$ cat config.mk
export PLATFORM = ihp-sg13g2
export DESIGN_NAME = ata_sector_ctl
export DESIGN_NICKNAME = d
export VERILOG_FILES = /design/src/rtl/ata_sector_ctl.sv
export SDC_FILE = /design/constraint.sdc
export NUM_CORES = 1
export LEC_CHECK = 0
export BUFFER_PORTS_ARGS = -buffer_cell sg13g2_buf_2
export CELL_PAD_IN_SITES_DETAIL_PLACEMENT = 1
export CELL_PAD_IN_SITES_GLOBAL_PLACEMENT = 1
export CORE_ASPECT_RATIO = 0.75
export CORE_MARGIN = 18
export CORE_UTILIZATION = 43
export CTS_CLUSTER_SIZE = 6
export DETAILED_ROUTE_END_ITERATION = 6
export PLACE_DENSITY = 0.8
export SYNTH_ARGS = -nofsm -noshare
export SYNTH_HDL_FRONTEND = slang
export SYNTH_SLANG_ARGS = --single-unit
$ cat constraint.sdc
create_clock -name clk -period 1.7 [get_ports clk]
set_clock_uncertainty 0.2 [all_clocks]
set_input_delay 0.255 -clock clk [delete_from_list [all_inputs] [get_ports clk]]
set_output_delay 0.255 -clock clk [all_outputs]
set_load 0.02 [all_outputs]
$ cat src/rtl/ata_sector_ctl.sv
// Single-sector PIO read/write sequencer for an ATA register-cycle engine.
// Optional status-poll timeout is compiled in with `define ATA_TIMEOUT_EN.
module ata_sector_ctl #(
    parameter logic [23:0] POLL_LIMIT = 24'd10000000
) (
    input  logic        clk,
    input  logic        reset,
    input  logic        cmd_start,
    input  logic        cmd_write,
    input  logic [27:0] cmd_lba,
    output logic        busy,
    output logic        done,
    output logic        error,
    output logic [7:0]  buf_addr,
    output logic        buf_we,
    output logic [15:0] buf_wdata,
    input  logic [15:0] buf_rdata,
    output logic        ata_rd,
    output logic        ata_wr,
    output logic [4:0]  ata_addr,
    output logic [15:0] ata_wdata,
    input  logic [15:0] ata_rdata,
    input  logic        ata_done
);

    typedef enum logic [3:0] {
        IDLE, WAIT_RDY, SET_CNT, SET_L0, SET_L1, SET_L2,
        SET_HD, SET_CMD, POLL_DRQ, XFER, POLL_END, FINISH
    } state_t;

    state_t      r_state;
    logic        r_busy, r_done, r_error;
    logic        r_rd, r_wr, r_buf_we;
    logic [4:0]  r_addr;
    logic [15:0] r_wdata, r_buf_wdata;
    logic [8:0]  r_cnt;
    logic        r_write;
    logic [27:0] r_lba;

    logic [2:0]  w_set_reg;
    logic [15:0] w_set_data;
    state_t      w_set_next;
    logic        w_poll_adv, w_poll_err;
    state_t      w_poll_to;

    wire w_bsy  = ata_rdata[7];
    wire w_drdy = ata_rdata[6];
    wire w_df   = ata_rdata[5];
    wire w_drq  = ata_rdata[3];
    wire w_err  = ata_rdata[0];

    assign busy      = r_busy;
    assign done      = r_done;
    assign error     = r_error;
    assign ata_rd    = r_rd;
    assign ata_wr    = r_wr;
    assign ata_addr  = r_addr;
    assign ata_wdata = r_wdata;
    assign buf_we    = r_buf_we;
    assign buf_wdata = r_buf_wdata;
    assign buf_addr  = r_cnt[7:0];

    // Task-file register and value for each setup write
    always_comb begin
        w_set_reg  = 3'd0;
        w_set_data = '0;
        w_set_next = IDLE;
        case (r_state)
            SET_CNT: begin w_set_reg = 3'd2; w_set_data = 16'h0001;                        w_set_next = SET_L0;   end
            SET_L0:  begin w_set_reg = 3'd3; w_set_data = {8'h00, r_lba[7:0]};             w_set_next = SET_L1;   end
            SET_L1:  begin w_set_reg = 3'd4; w_set_data = {8'h00, r_lba[15:8]};            w_set_next = SET_L2;   end
            SET_L2:  begin w_set_reg = 3'd5; w_set_data = {8'h00, r_lba[23:16]};           w_set_next = SET_HD;   end
            SET_HD:  begin w_set_reg = 3'd6; w_set_data = {8'h00, 4'hE, r_lba[27:24]};     w_set_next = SET_CMD;  end
            SET_CMD: begin w_set_reg = 3'd7; w_set_data = r_write ? 16'h0030 : 16'h0020;   w_set_next = POLL_DRQ; end
            default: ;
        endcase
    end

    // Exit decision for a completed status read in the polling states
    always_comb begin
        w_poll_adv = 1'b0;
        w_poll_err = 1'b0;
        w_poll_to  = FINISH;
        case (r_state)
            WAIT_RDY: if (!w_bsy && w_drdy) begin
                w_poll_adv = 1'b1;
                w_poll_to  = SET_CNT;
            end
            POLL_DRQ: if (!w_bsy) begin
                if (w_err || w_df) begin
                    w_poll_adv = 1'b1;
                    w_poll_err = 1'b1;
                end else if (w_drq) begin
                    w_poll_adv = 1'b1;
                    w_poll_to  = XFER;
                end
            end
            POLL_END: if (!w_bsy) begin
                w_poll_adv = 1'b1;
                w_poll_err = w_err || w_df;
            end
            default: ;
        endcase
    end

`ifdef ATA_TIMEOUT_EN
    logic [23:0] r_poll;
    wire w_polling = (r_state == WAIT_RDY) || (r_state == POLL_DRQ) || (r_state == POLL_END);
`else
    if (POLL_LIMIT == 24'd0) begin : g_limit_unused
    end
`endif

    always_ff @(posedge clk) begin
        if (reset) begin
            r_state     <= IDLE;
            r_busy      <= 1'b0;
            r_done      <= 1'b0;
            r_error     <= 1'b0;
            r_rd        <= 1'b0;
            r_wr        <= 1'b0;
            r_buf_we    <= 1'b0;
            r_addr      <= '1;
            r_wdata     <= '0;
            r_buf_wdata <= '0;
            r_cnt       <= '0;
            r_write     <= 1'b0;
            r_lba       <= '0;
`ifdef ATA_TIMEOUT_EN
            r_poll      <= '0;
`endif
        end else begin
            r_done   <= 1'b0;
            r_buf_we <= 1'b0;
`ifdef ATA_TIMEOUT_EN
            // Leaving the polling states always passes through a non-polling state
            if (!w_polling) r_poll <= '0;
`endif
            case (r_state)
                IDLE: if (cmd_start) begin
                    r_write <= cmd_write;
                    r_lba   <= cmd_lba;
                    r_busy  <= 1'b1;
                    r_error <= 1'b0;
                    r_state <= WAIT_RDY;
                end
                WAIT_RDY, POLL_DRQ, POLL_END: begin
                    if (!r_rd) begin
                        r_rd   <= 1'b1;
                        r_addr <= {2'b10, 3'd7};
                    end else if (ata_done) begin
                        r_rd <= 1'b0;
                        if (w_poll_adv) begin
                            r_state <= w_poll_to;
                            if (w_poll_err) r_error <= 1'b1;
                            if (w_poll_to == XFER) r_cnt <= '0;
                        end
`ifdef ATA_TIMEOUT_EN
                        else if (r_poll == POLL_LIMIT - 24'd1) begin
                            r_error <= 1'b1;
                            r_state <= FINISH;
                        end else begin
                            r_poll <= r_poll + 24'd1;
                        end
`endif
                    end
                end
                SET_CNT, SET_L0, SET_L1, SET_L2, SET_HD, SET_CMD: begin
                    if (!r_wr) begin
                        r_wr    <= 1'b1;
                        r_addr  <= {2'b10, w_set_reg};
                        r_wdata <= w_set_data;
                    end else if (ata_done) begin
                        r_wr    <= 1'b0;
                        r_state <= w_set_next;
                    end
                end
                XFER: begin
                    if (r_write) begin
                        if (!r_wr) begin
                            r_wr    <= 1'b1;
                            r_addr  <= {2'b10, 3'd0};
                            r_wdata <= buf_rdata;
                        end else if (ata_done) begin
                            r_wr  <= 1'b0;
                            r_cnt <= r_cnt + 9'd1;
                            if (r_cnt == 9'd255) r_state <= POLL_END;
                        end
                    end else begin
                        // Buffer strobe cycle sits between data reads; counter advances after it
                        if (r_buf_we) begin
                            r_cnt <= r_cnt + 9'd1;
                            if (r_cnt == 9'd255) r_state <= POLL_END;
                        end else if (!r_rd) begin
                            r_rd   <= 1'b1;
                            r_addr <= {2'b10, 3'd0};
                        end else if (ata_done) begin
                            r_rd        <= 1'b0;
                            r_buf_we    <= 1'b1;
                            r_buf_wdata <= ata_rdata;
                        end
                    end
                end
                FINISH: begin
                    r_done  <= 1'b1;
                    r_busy  <= 1'b0;
                    r_state <= IDLE;
                end
                default: r_state <= IDLE;
            endcase
        end
    end

endmodule
$ cat ihp-sg13g2_excerpts/config.mk
# Excerpt of ihp-sg13g2/config.mk
# The design's config.mk overrides what is set with ?=.
export DONT_USE_CELLS += \
sg13g2_lgcp_1 \
sg13g2_sighold \
sg13g2_slgcp_1 \
sg13g2_dfrbp_2
export IO_PLACER_V ?= Metal2
export IO_PLACER_H ?= Metal3
export CORE_MARGIN ?= 17.5
export PLACE_DENSITY ?= 0.65
export MIN_ROUTING_LAYER    ?= Metal2
export MAX_ROUTING_LAYER    ?= Metal5
$ cat ihp-sg13g2_excerpts/tech.lef
# Excerpt of ihp-sg13g2/lef/sg13g2_tech.lef
LAYER Metal2
  TYPE ROUTING ;
  DIRECTION VERTICAL ;
  PITCH 0.48 ;
  WIDTH 0.20 ;
END Metal2
LAYER Metal3
  TYPE ROUTING ;
  DIRECTION HORIZONTAL ;
  PITCH 0.42 ;
  WIDTH 0.20 ;
END Metal3
LAYER Metal4
  TYPE ROUTING ;
  DIRECTION VERTICAL ;
  PITCH 0.48 ;
  WIDTH 0.20 ;
END Metal4
LAYER Metal5
  TYPE ROUTING ;
  DIRECTION HORIZONTAL ;
  PITCH 0.42 ;
  WIDTH 0.20 ;
END Metal5
# Excerpt of ihp-sg13g2/lef/sg13g2_stdcell.lef
SITE CoreSite
  CLASS CORE ;
  SIZE 0.48 BY 3.78 ;
END CoreSite
$ cat ihp-sg13g2_excerpts/setRC.tcl
# Excerpt of ihp-sg13g2/setRC.tcl
# Resistance in kohm and capacitance in pF, per um of wire. Final timing uses extracted values instead.
set_layer_rc -layer Metal2 -resistance 2.53519E-03 -capacitance 1.69121E-04
set_layer_rc -layer Metal3 -resistance 1.54329E-03 -capacitance 1.82832E-04
set_layer_rc -layer Metal4 -resistance 6.31424E-04 -capacitance 1.66454E-04
set_layer_rc -layer Metal5 -resistance 6.84051E-04 -capacitance 8.57431E-05
set_wire_rc -signal -resistance 2.07259E-03 -capacitance 1.73072E-04
set_wire_rc -clock -resistance 2.48603E-03 -capacitance 1.44812E-04
$ cat ihp-sg13g2_excerpts/cells.lib
/* Parts of the Liberty data used for synthesis and timing (excerpt, values as in the source). It
   holds, for a selection of cell families, the type with the most total area after synthesis of the
   first run. Some cells of the worst setup path after synthesis of the first run are included.
   Delay tables are given for some arcs of that path, cut to the rows and columns near its slews and
   loads. Further tables are examples, with their first few index points only. Everything else is
   left out. */
/* ihp-sg13g2/lib/sg13g2_stdcell_typ_1p20V_25C.lib */
library (sg13g2_stdcell_typ_1p20V_25C) {
  delay_model : table_lookup;
  capacitive_load_unit (1,pf);
  leakage_power_unit : "1pW";
  time_unit : "1ns";
  voltage_unit : "1V";
  input_threshold_pct_fall : 50;
  input_threshold_pct_rise : 50;
  nom_temperature : 25;
  nom_voltage : 1.2;
  output_threshold_pct_fall : 50;
  output_threshold_pct_rise : 50;
  slew_lower_threshold_pct_fall : 20;
  slew_lower_threshold_pct_rise : 20;
  slew_upper_threshold_pct_fall : 80;
  slew_upper_threshold_pct_rise : 80;
  operating_conditions (sg13g2_stdcell_typ_1p20V_25C) {
    process : 1;
    temperature : 25;
    voltage : 1.2;
  }
  lu_table_template (TIMING_DELAY_7x7ds1) {
    variable_1 : input_net_transition;
    variable_2 : total_output_net_capacitance;
  }
  power_lut_template (passive_POWER_7x1ds1) {
    variable_1 : input_transition_time;
  }
  cell (sg13g2_a21oi_1) {
    area : 9.072;
    cell_leakage_power : 114.477;
    pin (Y) {
      direction : "output";
      function : "!((A1*A2)+B1)";
    }
    pin (A1) {
      direction : "input";
      capacitance : 0.00301392;
    }
    pin (A2) {
      direction : "input";
      capacitance : 0.00304949;
    }
    pin (B1) {
      direction : "input";
      capacitance : 0.00287829;
    }
  }
  cell (sg13g2_a21oi_2) {
    area : 14.5152;
    pin (Y) {
      direction : "output";
      function : "!((A1*A2)+B1)";
      timing () {
        related_pin : "A1";
        timing_sense : negative_unate;
        timing_type : combinational;
        cell_rise (TIMING_DELAY_7x7ds1) {
          index_1 ("0.0186, 0.0966");
          index_2 ("0.001, 0.0468, 0.078");
          values ( \
            "0.0426892, 0.17852, 0.269002", \
            "0.0672979, 0.210893, 0.301835" \
          );
        }
      }
    }
    pin (A1) {
      direction : "input";
      capacitance : 0.00581304;
    }
    pin (A2) {
      direction : "input";
      capacitance : 0.00608028;
    }
    pin (B1) {
      direction : "input";
      capacitance : 0.00564011;
    }
  }
  cell (sg13g2_and2_2) {
    area : 10.8864;
    pin (X) {
      direction : "output";
      function : "(A*B)";
      timing () {
        related_pin : "A";
        timing_sense : positive_unate;
        timing_type : combinational;
        cell_rise (TIMING_DELAY_7x7ds1) {
          index_1 ("0.0186, 0.0966");
          index_2 ("0.001, 0.0468");
          values ( \
            "0.0820807, 0.159907", \
            "0.118442, 0.19711" \
          );
        }
      }
    }
    pin (A) {
      direction : "input";
      capacitance : 0.00253864;
    }
    pin (B) {
      direction : "input";
      capacitance : 0.00255322;
    }
  }
  cell (sg13g2_buf_8) {
    area : 23.5872;
    pin (X) {
      direction : "output";
      function : "A";
      timing () {
        related_pin : "A";
        timing_sense : positive_unate;
        timing_type : combinational;
        cell_rise (TIMING_DELAY_7x7ds1) {
          index_1 ("0.0186, 0.0966, 0.174, 0.3294");
          index_2 ("0.001, 0.1872");
          values ( \
            "0.0558704, 0.128711", \
            "0.0936785, 0.167695", \
            "0.118276, 0.194256", \
            "0.153844, 0.234287" \
          );
        }
      }
    }
    pin (A) {
      direction : "input";
      capacitance : 0.00856578;
    }
  }
  cell (sg13g2_dfrbpq_1) {
    area : 48.9888;
    cell_leakage_power : 510.516;
    pin (Q) {
      direction : "output";
      function : "IQ";
      timing () {
        related_pin : "CLK";
        timing_sense : non_unate;
        timing_type : rising_edge;
        cell_rise (TIMING_DELAY_7x7ds1) {
          index_1 ("0.0186, 0.0966, 0.174");
          index_2 ("0.001, 0.0234");
          values ( \
            "0.156312, 0.221556", \
            "0.193883, 0.259702", \
            "0.219552, 0.28525" \
          );
        }
      }
    }
    pin (CLK) {
      direction : "input";
      capacitance : 0.00276968;
      internal_power () {
        rise_power (passive_POWER_7x1ds1) {
          index_1 ("0.0186, 0.0966, 0.174");
          values ( \
            "0.0110468, 0.0106605, 0.0106869" \
          );
        }
      }
    }
    pin (D) {
      direction : "input";
      capacitance : 0.00141962;
    }
    pin (RESET_B) {
      direction : "input";
      capacitance : 0.00508666;
    }
    ff (IQ,IQN) {
      clear : "RESET_B'";
      clocked_on : "CLK";
      next_state : "D";
    }
  }
  cell (sg13g2_nand2_1) {
    area : 7.2576;
    cell_leakage_power : 81.2456;
    pin (Y) {
      direction : "output";
      function : "!(A*B)";
    }
    pin (A) {
      direction : "input";
      capacitance : 0.00288593;
    }
    pin (B) {
      direction : "input";
      capacitance : 0.00297812;
    }
  }
  cell (sg13g2_nand2_2) {
    area : 10.8864;
    pin (Y) {
      direction : "output";
      function : "!(A*B)";
      timing () {
        related_pin : "B";
        timing_sense : negative_unate;
        timing_type : combinational;
        cell_fall (TIMING_DELAY_7x7ds1) {
          index_1 ("0.0186, 0.0966");
          index_2 ("0.001, 0.0468");
          values ( \
            "0.0335398, 0.133185", \
            "0.0573555, 0.170153" \
          );
        }
      }
    }
    pin (A) {
      direction : "input";
      capacitance : 0.00559162;
    }
    pin (B) {
      direction : "input";
      capacitance : 0.00571313;
    }
  }
  cell (sg13g2_nor4_2) {
    area : 21.7728;
    pin (Y) {
      direction : "output";
      function : "!(A+B+C+D)";
      timing () {
        related_pin : "C";
        timing_sense : negative_unate;
        timing_type : combinational;
        cell_rise (TIMING_DELAY_7x7ds1) {
          index_1 ("0.0186, 0.0966, 0.174");
          index_2 ("0.001, 0.0468");
          values ( \
            "0.0914896, 0.366506", \
            "0.115165, 0.392629", \
            "0.13108, 0.416917" \
          );
        }
      }
    }
    pin (A) {
      direction : "input";
      capacitance : 0.00575888;
    }
    pin (B) {
      direction : "input";
      capacitance : 0.00571716;
    }
    pin (C) {
      direction : "input";
      capacitance : 0.00567206;
    }
    pin (D) {
      direction : "input";
      capacitance : 0.00553397;
    }
  }
}
Word-level counts from Yosys, hierarchy flattened
Index checks and enable logic that the tools add are counted.

Flip-flop bits (word level): 85. Input bits: 65. Output and inout bits: 51. Word-level logic and storage cells: 142.

Add/subtract/negate cells: 1. Equal/unequal tests: 33. Mux-type cells: 69. Bitwise logic cells: 4. Reductions and logical operators: 22.

Operators by type and width (number): $mux W9 (8); $mux W16 (3); $mux W4 (12); $pmux W8 S6 (1); $mux W5 (7); $pmux W16 S2 (1); $ne A2 B2 Y1 const B (14); $pmux W4 S6 (1); $mux W1 (22); $eq A4 B4 Y1 const B (5); $ne A3 B3 Y1 const B (6); $pmux W3 S6 (1); $pmux W9 S2 (1); $eq A4 B3 Y1 const B (4); $pmux W4 S4 (1); $pmux W5 S3 (1); $reduce_and A6 Y1 (2); $pmux W1 S2 (5); $add A9 B1 Y9 const B (1); $eq A9 B8 Y1 const B (1); $reduce_and A9 Y1 (1); $eq A4 B2 Y1 const B (2); $pmux W4 S2 (1); $reduce_and A8 Y1 (1); other kinds (17) (27).

Logic depth before layout (Yosys ltp)
Gate-level depths: netlist of the first run.

Depth after elaboration: 10. Mapped depth: 9. Gate-level depth less buffers: 5.

Worst setup path after synthesis of the first run
No wires, ideal clock.

Path type: reg2reg. From: register r_state[3]. To: register r_buf_wdata[10], in the netlist buf_wdata[10]. Setup time: 0.127 ns. Data arrival time: 1.044 ns. Required time: 1.373 ns. Slack: 0.328 ns. Cell stages (with the launch flop): 8. Buffers on the path: 2. Clock period less this slack: 1.372 ns. Path through: dfrbpq_1 > buf_8 > and2_2 > nand2_2 > nor4_2 > buf_8 > nand2_2 > a21oi_2.

Word-level cells in the longest chain between the ends: 2.

Ends and longest elaborated chain: start, declared (line 31) `state_t r_state;`; start signal, assigned (line 154) `r_state <= w_poll_to;`; start signal, assigned (line 175) `r_state <= w_set_next;`; $eq A4 B4 Y1 (line 139) `case (r_state)`; $reduce_and A5 Y1 (no source line); end signal, assigned (line 200) `r_buf_wdata <= ata_rdata;`; end, declared (line 35) `logic [15:0] r_wdata, r_buf_wdata;`.

No other way between the ends. A chain may end at the register's enable or synchronous reset.

Worst setup path in the final report of the first run
From: register r_state[3]. To: register r_cnt[6].

Word-level cells in the longest chain between the ends: 5. Elaborated cells on any way between the ends: 18. Classes of those cells: eq/ne: 12; mux: 3; reduce/logical: 3.

Ends and longest elaborated chain: $eq A4 B4 Y1 or $eq A4 B1 Y1 (tied branches) (line 84, 139); $pmux W4 S2 (line 84) `case (r_state)`; $eq A4 B4 Y1 (line 156) `if (w_poll_to == XFER) r_cnt <= '0;`; $ne A2 B2 Y1 (no source line); $reduce_and A8 Y1 (no source line); end signal, assigned (line 186) `r_cnt <= r_cnt + 9'd1;`; end signal, assigned (line 192) `r_cnt <= r_cnt + 9'd1;`; end, declared (line 36) `logic [8:0] r_cnt;`.

Parallel ways exist; a longest one is shown, timed or not.

Use of the excerpt's cells after synthesis of the first run
Instances and area: dfrbpq_1 (number 84, total area 4115.1 um2); nand2_1 (number 110, total area 798.3 um2); a21oi_1 (number 55, total area 499.0 um2); a21oi_2 (number 11, total area 159.7 um2); nand2_2 (number 11, total area 119.8 um2); buf_8 (number 5, total area 117.9 um2); nor4_2 (number 1, total area 21.8 um2); and2_2 (number 1, total area 10.9 um2); types not in the excerpt (26) (number 247, total area 2416.2 um2); total (number 525, total area 8258.6 um2).

Worst setup path after synthesis of the first run, arc by arc
No wires, ideal clock.

Path type: reg2reg. Launch clock arrival: 0.0000 ns.

Arc by arc: dfrbpq_1 (pins CLK->Q, edge in and out rise->rise, input transition 0.0000 ns, load 0.0202 pF, cell delay 0.2032 ns, output arrival 0.2032 ns); buf_8 (pins A->X, edge in and out rise->rise, input transition 0.0908 ns, load 0.0322 pF, cell delay 0.1033 ns, output arrival 0.3064 ns); and2_2 (pins A->X, edge in and out rise->rise, input transition 0.0325 ns, load 0.0090 pF, cell delay 0.1023 ns, output arrival 0.4087 ns); nand2_2 (pins B->Y, edge in and out rise->fall, input transition 0.0378 ns, load 0.0238 pF, cell delay 0.0906 ns, output arrival 0.4993 ns); nor4_2 (pins C->Y, edge in and out fall->rise, input transition 0.0887 ns, load 0.0273 pF, cell delay 0.2719 ns, output arrival 0.7712 ns); buf_8 (pins A->X, edge in and out rise->rise, input transition 0.2882 ns, load 0.0595 pF, cell delay 0.1693 ns, output arrival 0.9405 ns); nand2_2 (pins B->Y, edge in and out rise->fall, input transition 0.0532 ns, load 0.0059 pF, cell delay 0.0553 ns, output arrival 0.9958 ns); a21oi_2 (pins A1->Y, edge in and out fall->rise, input transition 0.0333 ns, load 0.0014 pF, cell delay 0.0485 ns, output arrival 1.0443 ns).

Data arrival time: 1.0443 ns. Required time: 1.3726 ns. Slack: 0.3283 ns.

==> results.json, run 1 <==
{
  "fin_crit_sh_pct": 96.56,
  "yosysTopAreaCell": "dfrbpq_1",
  "hp-class": "input port to register",
  "finalMaxSlewViolations": 0,
  "yosys_warnings": 1,
  "numCtsBuffers": 17,
  "yosysSeqAreaShare_pct": 49.83,
  "diodes": 0,
  "max-slew-margin-rel_pct": 85.68,
  "nets": 868,
  "clk_latency_ns": 0.30,
  "port_buffers": 114,
  "syn-instance-count": 525,
  "first_pass_iters": 4,
  "ir_worst_vdd_mv": 11.62,
  "clk_path_buf_depth": 2,
  "synth.distinct_cells": 34,
  "cp_cell_sequence": "buf_2 -> nand2_1 -> nor4_1 -> a21o_1 -> nor3_2 -> buf_2 -> o21ai_1",
  "drc": 0,
  "synth_flop_cell": "dfrbpq_1",
  "synth_area_per_cell_sq_um": 15.73,
  "clk_pin_slew_ns": 0.03,
  "drt-initial-drc-count": 226,
  "grt_overflow": 0,
  "ios": 116,
  "hold_viol": 0,
  "cap_violations": 0,
  "metal4_length_um": 886,
  "place_area_sq_um": 9930,
  "cts_max_level": 4,
  "synth-seq-cells": 84,
  "setup_viol": 0,
  "slowest_delay_ns": 0.33,
  "violations": "max-fanout violations",
  "drive_gt1_share_pct": 21.89,
  "grt_pass1_vias": 4905,
  "yosys-top-cells-area": "dfrbpq_1, nand2_1, a21oi_1, buf_1, nand3_1",
  "timing.hold.ws_ns": 0.06320,
  "antenna_found_initial": 0,
  "status": "complete, but fails checks",
  "syn-cell-area_sq_um": 8259,
  "critPathLaunchType": "register",
  "place_congestion": 0.5360,
  "critPathTopFamily": "simple AND/OR/NAND/NOR gates",
  "fin_cells": 813,
  "path_buf_inv": 2,
  "hpwl_um": 16640,
  "drt-total-wl_um": 22860,
  "die_w_um": 196.0,
  "grt_pass1_wl_um": 34670,
  "rsz0062_at_grt": "yes",
  "final_cell_area_sq_um": 11630,
  "routed-wl-metal3_um": 9555,
  "powerDensity_nw_per_um2": 607.6,
  "syn2layout_area_growth_pct": 40.84,
  "power_uw": 7068,
  "period_needed_ns": 1.642,
  "cp.arrival_ns": 1.61,
  "p_leak_uw": 0.4366,
  "worstMarginPinSlew_ns": 0.3591,
  "cpMaxStageDelayCell": "nor4_1",
  "grtUsageTotal_pct": 10.05,
  "fmax_mhz": 609.2,
  "crit_fanout": 8,
  "required_ns": 1.67,
  "cp_common_cell": "buf_2",
  "dpl.cell_count": 729,
  "wl_metal2_um": 12410,
  "clkSinkCount": 84,
  "clock-root-buffer": "buf_8",
  "via_count": 4641,
  "tapCellCount": 0,
  "drv_fanout": 1,
  "die_h_um": 156.0,
  "core_sq_um": 18670,
  "rows": 31,
  "wl_per_cell_um": 28.12,
  "cts_tree": "built",
  "grt_max_degree": 17,
  "synth_top_area_share_pct": 49.83,
  "final_antenna_net_count": 0,
  "end_kind": "register",
  "vias_per_cell": 5.708,
  "initial_utilization_pct": 44.23,
  "fp.dieArea_sq_um": 30590,
  "critPathKind": "register to register",
  "finish.utilization_pct": 62.29
}
==> power by group <==
group	internal (uW)	switching [uW]
clock network	1430	674
registers	3100	149
logic	724	988
total	5260	1810
==> routing by layer <==
| metal | global-route usage (%) | vias to the layer above | part of all wire (%) |
|---|---|---|---|
| Metal1 | - | 2355 | - |
| Metal2 | 26.85 | 2161 | 54 |
| Metal3 | 14.49 | 123 | 42 |
| Metal4 | 0.5665 | 2 | 3.9 |
| Metal5 | 0 | - | 0.031 |
==> kinds of logic (layout without fill, tap and decap cells) <==
group | Yosys count | in the layout | share of synthesized area, %
simple gates | 243 | 243 | 25.57
compound gates | 119 | 119 | 14.89
flops | 84 | 84 | 49.83
buf+inv | 65 | 269 | 6.811
mux | 12 | 12 | 2.636
other cells | 1 | 85 | 0.08788
xor+xnor | 1 | 1 | 0.1758
==> worst min-delay path: stages <==
cell     delay (ns)
buf_2          0.09
nand2_1        0.09
a21oi_1        0.06
nor3_1         0.04
==> flip-flops by register name (all words and copies together), names as in the netlist <==
name       flops
error          1
ata_rd         1
ata_wdata     16
busy           1
ata_wr         1
r_write        1
buf_we         1
buf_wdata     16
done           1
r_state        4
ata_addr       4
r_cnt          9
r_lba         28
==> per-stage QoR <==
step	worst slack, ns	TNS, ns
6_report	0.05850	0
5_1_grt	-0.03045	-0.1262
4_1_cts	0.08076	0
3_5_place_dp	0.1217	0
3_3_place_gp	0.1926	0
2_1_floorplan	0.3283	0
==> layout make-up <==
type	instances	area [sq um]
multi-input cells	375	3574
clock inverters	12	65.32
inverters	13	70.76
clock buffers	17	749.3
fillers	1242	7042
tie cells	85	616.9
repair buffers	227	2440
flip-flops and latches	84	4115
==> synthesized netlist by cell type, types with 2 or more instances <==
cell type	n
nor2b_1	10
buf_1	35
dfrbpq_1	84
o21ai_1	25
nor2_1	17
and2_1	4
buf_2	10
buf_8	5
a21oi_2	11
nand2b_1	6
a221oi_1	9
or2_1	6
nor4_1	3
a21o_1	4
a21oi_1	55
nand2_1	110
and3_1	9
a22oi_1	15
nor3_1	19
nor2_2	3
mux2_1	12
nand2_2	11
and4_1	3
nand4_1	11
nand3_1	25
inv_1	13
buf_4	2
nor3_2	2
==> worst paths after layout <==
path / startpoint / end / slack, ns / depth (start not counted)
max: r_state[3] / r_cnt[6] / 0.06 / 7
min reg2reg: r_lba[15] / r_lba[15] / 0.10 / 2
min: ata_done / ata_wr / 0.06 / 4
max reg2reg: r_state[3] / r_cnt[6] / 0.06 / 7
==> cell usage in the layout, fill, tap and decap left out, types with 4 or more instances in the layout <==
master	netlist	routed
nor3_1	19	19
o21ai_1	25	25
a21oi_2	11	11
and2_1	4	4
inv_1	13	25
tiehi	1	85
and3_1	9	8
a21o_1	4	4
nand2_1	110	110
nand2b_1	6	6
a22oi_1	15	15
or2_1	6	6
nor2_1	17	17
a221oi_1	9	9
buf_2	10	124
buf_16	0	16
nand2_2	11	11
mux2_1	12	12
nand3_1	25	25
nor2b_1	10	10
dfrbpq_1	84	84
buf_1	35	43
nand4_1	11	11
dlygate4sd3_1	0	53
buf_8	5	5
a21oi_1	55	55
==> repair_timing <==
item / in CTS / in global routing
endpoints found under the hold margin: 53 / 0
endpoints found under the setup margin: 0 / 24
hold buffers: 53 / 0
setup buffers: 0 / 2
gates resized for setup: 0 / 3
Power figures use the tool's default switching activity.
==> inputs of run 2 (changes only) <==
MAX_ROUTING_LAYER = Metal4   (was unset)
==> results.json, run 2 (synthesized netlist as in run 1, its figures left out) <==
{
  "status": "complete, but fails checks",
  "violations": "max-fanout violations",
  "core_sq_um": 18670,
  "drt-initial-drc-count": 246,
  "clock-root-buffer": "buf_8",
  "grt_overflow": 0,
  "finalMaxSlewViolations": 0,
  "fin_crit_sh_pct": 96.68,
  "powerDensity_nw_per_um2": 607.0,
  "metal4_length_um": 921,
  "port_buffers": 114,
  "cp_cell_sequence": "buf_2 -> nand2_1 -> nor4_1 -> a21o_1 -> nor3_2 -> buf_2 -> o21ai_1",
  "clk_latency_ns": 0.30,
  "largest_register_ffs": 28,
  "drv_fanout": 1,
  "grt_max_degree": 17,
  "final_cell_mix": "buf_2, nand2_1, tiehi",
  "rsz0062_at_grt": "yes",
  "drc": 0,
  "cpMaxStageDelayCell": "nor4_1",
  "wl_metal2_um": 12380,
  "multi_input_area_sq_um": 3574,
  "required_ns": 1.67,
  "power_uw": 7061,
  "worstMarginPinSlew_ns": 0.3620,
  "hp-class": "input port to register",
  "max-slew-margin-rel_pct": 85.56,
  "setup_viol": 0,
  "p_leak_uw": 0.4366,
  "hold_viol": 0,
  "drt-total-wl_um": 22800,
  "path_buf_inv": 2,
  "cp.arrival_ns": 1.62,
  "final_common_cell": "buf_2",
  "critPathLaunchType": "register",
  "rows": 31,
  "nFillCells": 1242,
  "ios": 116,
  "regMostFlops": "r_lba",
  "grtUsageTotal_pct": 14.07,
  "hpwl_um": 16640,
  "nets": 868,
  "antenna_found_initial": 0,
  "vias_per_cell": 5.653,
  "grt_pass1_wl_um": 34960,
  "fmax_mhz": 608.4,
  "critPathTopFamily": "simple AND/OR/NAND/NOR gates",
  "place_congestion": 0.6684,
  "critPathKind": "register to register",
  "die_w_um": 196.0,
  "initial_utilization_pct": 44.23,
  "cts_tree": "built",
  "rr_worst_depth": 7,
  "clkSinkCount": 84,
  "cts_max_level": 4,
  "final.setup.tns_ns": 0,
  "fp.dieArea_sq_um": 30590,
  "first_pass_iters": 4,
  "final_antenna_net_count": 0,
  "syn2layout_area_growth_pct": 40.84,
  "clk_path_buf_depth": 2,
  "crit_cells": 7,
  "ir_worst_vdd_mv": 11.51,
  "via_count": 4596,
  "slowest_delay_ns": 0.33,
  "clk_pin_slew_ns": 0.03,
  "end_kind": "register",
  "ff_latch_area_sq_um": 4115,
  "period_needed_ns": 1.644,
  "tapCellCount": 0,
  "diodes": 0,
  "crit_fanout": 8,
  "wl_per_cell_um": 28.05,
  "die_h_um": 156.0,
  "cp_common_cell": "buf_2",
  "drive_gt1_share_pct": 21.89,
  "cap_violations": 0,
  "min_path_cells": 4,
  "numCtsBuffers": 17,
  "grt_pass1_vias": 4923,
  "routed-wl-metal3_um": 9499
}
run 2: through the flow:
stage | cell area, sq um | worst slack [ns] | instances | hold WS [ns] | util [%]
after floorplan | 8869 | 0.3283 | 609 | 0.07546 | -
after global placement | 9930 | 0.1926 | 729 | 0.08369 | 53.18
after detailed placement | 9930 | 0.1217 | 729 | 0.09062 | 53.18
after CTS | 11610 | 0.08076 | 811 | 0.03578 | 62.17
after global routing | 11630 | -0.03028 | 813 | 0.06412 | 62.29
final | 11630 | 0.05636 | 813 | 0.05549 | 62.29
run 2: timing repair:
item,in CTS,in global routing
hold buffers,53,0
setup buffers,0,2
endpoints found under the setup margin,0,24
endpoints found under the hold margin,53,0
resized for setup,0,3
run 2: power breakdown:
group / total (uW) / internal [uW] / switching [uW]
Clock: 2100 / 1430 / 670
Combinational: 1710 / 724 / 986
Sequential: 3250 / 3100 / 148
run 2: final timing paths:
check,from,slack [ns],endpoint
setup / recovery,r_state[3],0.06,r_cnt[6]
hold / removal,ata_done,0.06,ata_wr
setup reg to reg,r_state[3],0.06,r_cnt[6]
hold reg to reg,r_lba[15],0.10,r_lba[15]
run 2: final cells by class:
class	count	area share, %
Inverter	13	0.6083
Tie cell	85	5.303
Timing Repair Buffer	227	20.98
Multi-Input combinational cell	375	30.73
Clock buffer	17	6.442
Clock inverter	12	0.5615
Sequential cell	84	35.38
run 2: worst reg2reg max path, delay by kind of cell, from the launching register on:
kind | cells | stage delay, ns
flip-flops | 1 | 0.21
AND/OR/NAND/NOR | 3 | 0.58
buffers and inverters | 2 | 0.26
AO/OA/AOI/OAI | 2 | 0.26
run 2: metal layers:
layer	up-vias	share of wire [%]	track usage, %
Metal3	111	42	14.41
Metal2	2129	54	27.13
Metal4	0	4.0	0.5665
Metal1	2356	-	-
Metal5	-	0	-
==> inputs of run 3 (changes only) <==
GPL_TIMING_DRIVEN = 0   (was unset)
==> results.json, run 3 (synthesized netlist as in run 1, its figures left out) <==
{
  "cp_cell_sequence": "buf_8 -> buf_4 -> and2_2 -> nand3_1 -> buf_1 -> nand2_1 -> a221oi_1 -> buf_1 -> mux2_1",
  "worstMarginPinSlew_ns": 0.3375,
  "numCtsBuffers": 17,
  "vias_per_cell": 5.670,
  "cts_tree": "built",
  "port_buffers": 113,
  "rsz0062_at_grt": "yes",
  "core_sq_um": 18670,
  "slowest_delay_ns": 0.21,
  "initial_utilization_pct": 44.23,
  "period_needed_ns": 1.668,
  "ir_worst_vdd_mv": 10.91,
  "cpMaxStageDelayCell": "dfrbpq_2",
  "clk_path_buf_depth": 2,
  "drc": 0,
  "metal4_length_um": 567,
  "max-slew-margin-rel_pct": 86.54,
  "via_count": 4848,
  "finalMaxSlewViolations": 0,
  "power.internal_uw": 5409,
  "grt_pass1_vias": 5123,
  "clkSinkCount": 84,
  "routed-wl-metal3_um": 10120,
  "fmax_mhz": 599.5,
  "hold_viol": 0,
  "dpl.cell_count": 756,
  "fin_ws_ns": 0.03188,
  "fin_crit_sh_pct": 98.12,
  "power.share.clock_pct": 28.9,
  "fp.dieArea_sq_um": 30590,
  "required_ns": 1.69,
  "cts_max_level": 4,
  "nFillCells": 1226,
  "critPathLaunchType": "register",
  "grt_pass1_wl_um": 37250,
  "crit_fanout": 8,
  "wl_metal2_um": 13670,
  "rows": 31,
  "syn2layout_area_growth_pct": 47.61,
  "power_uw": 7318,
  "cp_common_cell": "buf_1",
  "setup_viol": 0,
  "wl_per_cell_um": 28.49,
  "drive_gt1_share_pct": 24.68,
  "clk_latency_ns": 0.30,
  "die_h_um": 156.0,
  "critPathKind": "register to register",
  "hpwl_um": 17270,
  "largest_register_ffs": 28,
  "clock-root-buffer": "buf_8",
  "grtUsageTotal_pct": 15.01,
  "tapCellCount": 0,
  "grt_max_degree": 17,
  "timing.hold.ws_ns": 0.08165,
  "cp.arrival_ns": 1.65,
  "clk_pin_slew_ns": 0.03,
  "powerDensity_nw_per_um2": 600.3,
  "status": "complete, but fails checks",
  "highest_layer": "Metal4",
  "first_pass_iters": 4,
  "nets": 910,
  "drv_fanout": 1,
  "die_w_um": 196.0,
  "final_cell_mix": "buf_2, nand2_1, tiehi",
  "multi_input_area_sq_um": 3627,
  "diodes": 0,
  "p_leak_uw": 0.4049,
  "final_common_cell": "buf_2",
  "end_kind": "register",
  "ff_latch_area_sq_um": 4119,
  "drt-total-wl_um": 24360,
  "grt_overflow": 0,
  "final_antenna_net_count": 0,
  "hp-class": "input port to register",
  "power_frac_seq_pct": 44.2,
  "cap_violations": 0,
  "finish.utilization_pct": 65.28,
  "violations": "max-fanout violations",
  "regMostFlops": "r_lba",
  "dp_slack_ns": -0.4028,
  "ios": 116,
  "sw_frac_of_total_pct": 26.08,
  "antenna_found_initial": 0,
  "power.switching_uw": 1908,
  "drt-initial-drc-count": 249,
  "place_congestion": 0.6593,
  "p_comb_share_pct": 27.0,
  "fin_cells": 855
}
==> run 3: area by class of cell <==
class	instances	share of cell area [%]
multi-input cells	375	29.75
clock buffers	17	6.147
tie cells	85	5.060
plain buffers	51	4.376
inverters	13	0.5953
clock inverters	12	0.5358
flip-flops and latches	84	33.78
repair buffers	218	19.75
==> run 3: metrics by stage <==
step                area (sq um)  setup TNS (ns)
finish                     12190               0
global route               12190         -0.1318
CTS                        11950       -0.004546
detailed placement         10140          -12.42
global placement            9894               0
floorplan                   8869               0
==> run 3: what timing repair did <==
item	in CTS	in global routing
endpoints found under the setup margin	74	71
endpoints found under the hold margin	53	0
setup buffers	7	11
pin swaps	5	8
gates resized for setup	26	30
hold buffers	53	0
==> run 3: worst max-delay path, delay by kind of cell, from the launching register on <==
| kind | cells | cell delay, ns |
|---|---|---|
| buf+inv | 4 | 0.46 |
| simple gates | 3 | 0.31 |
| flops | 1 | 0.21 |
| compound gates | 1 | 0.20 |
| mux | 1 | 0.18 |
==> run 3: path summary, 6_finish.rpt <==
kind	to	slack (ns)	startpoint	cells after the start
max	ata_addr[0]	0.03	r_state[3]	9
min	ata_wr	0.08	ata_done	4
max reg2reg	ata_addr[0]	0.03	r_state[3]	9
min reg2reg	r_lba[10]	0.10	r_lba[10]	2
==> run 3: routing by layer <==
metal   vias up  GRT usage (%)
Metal5        -              -
Metal4        0              0
Metal3      108          15.43
Metal2     2297          29.44
Metal1     2443              -
==> run 3: power by group through the flow <==
stage	combinational [uW]	clock [uW]	sequential, uW
4_1_cts	1820	2130	3230
6_report	1970	2110	3230
3_3_place_gp	1530	0	3240
2_1_floorplan	1020	0	3290
3_5_place_dp	1680	0	3250
5_1_grt	2130	2220	3250
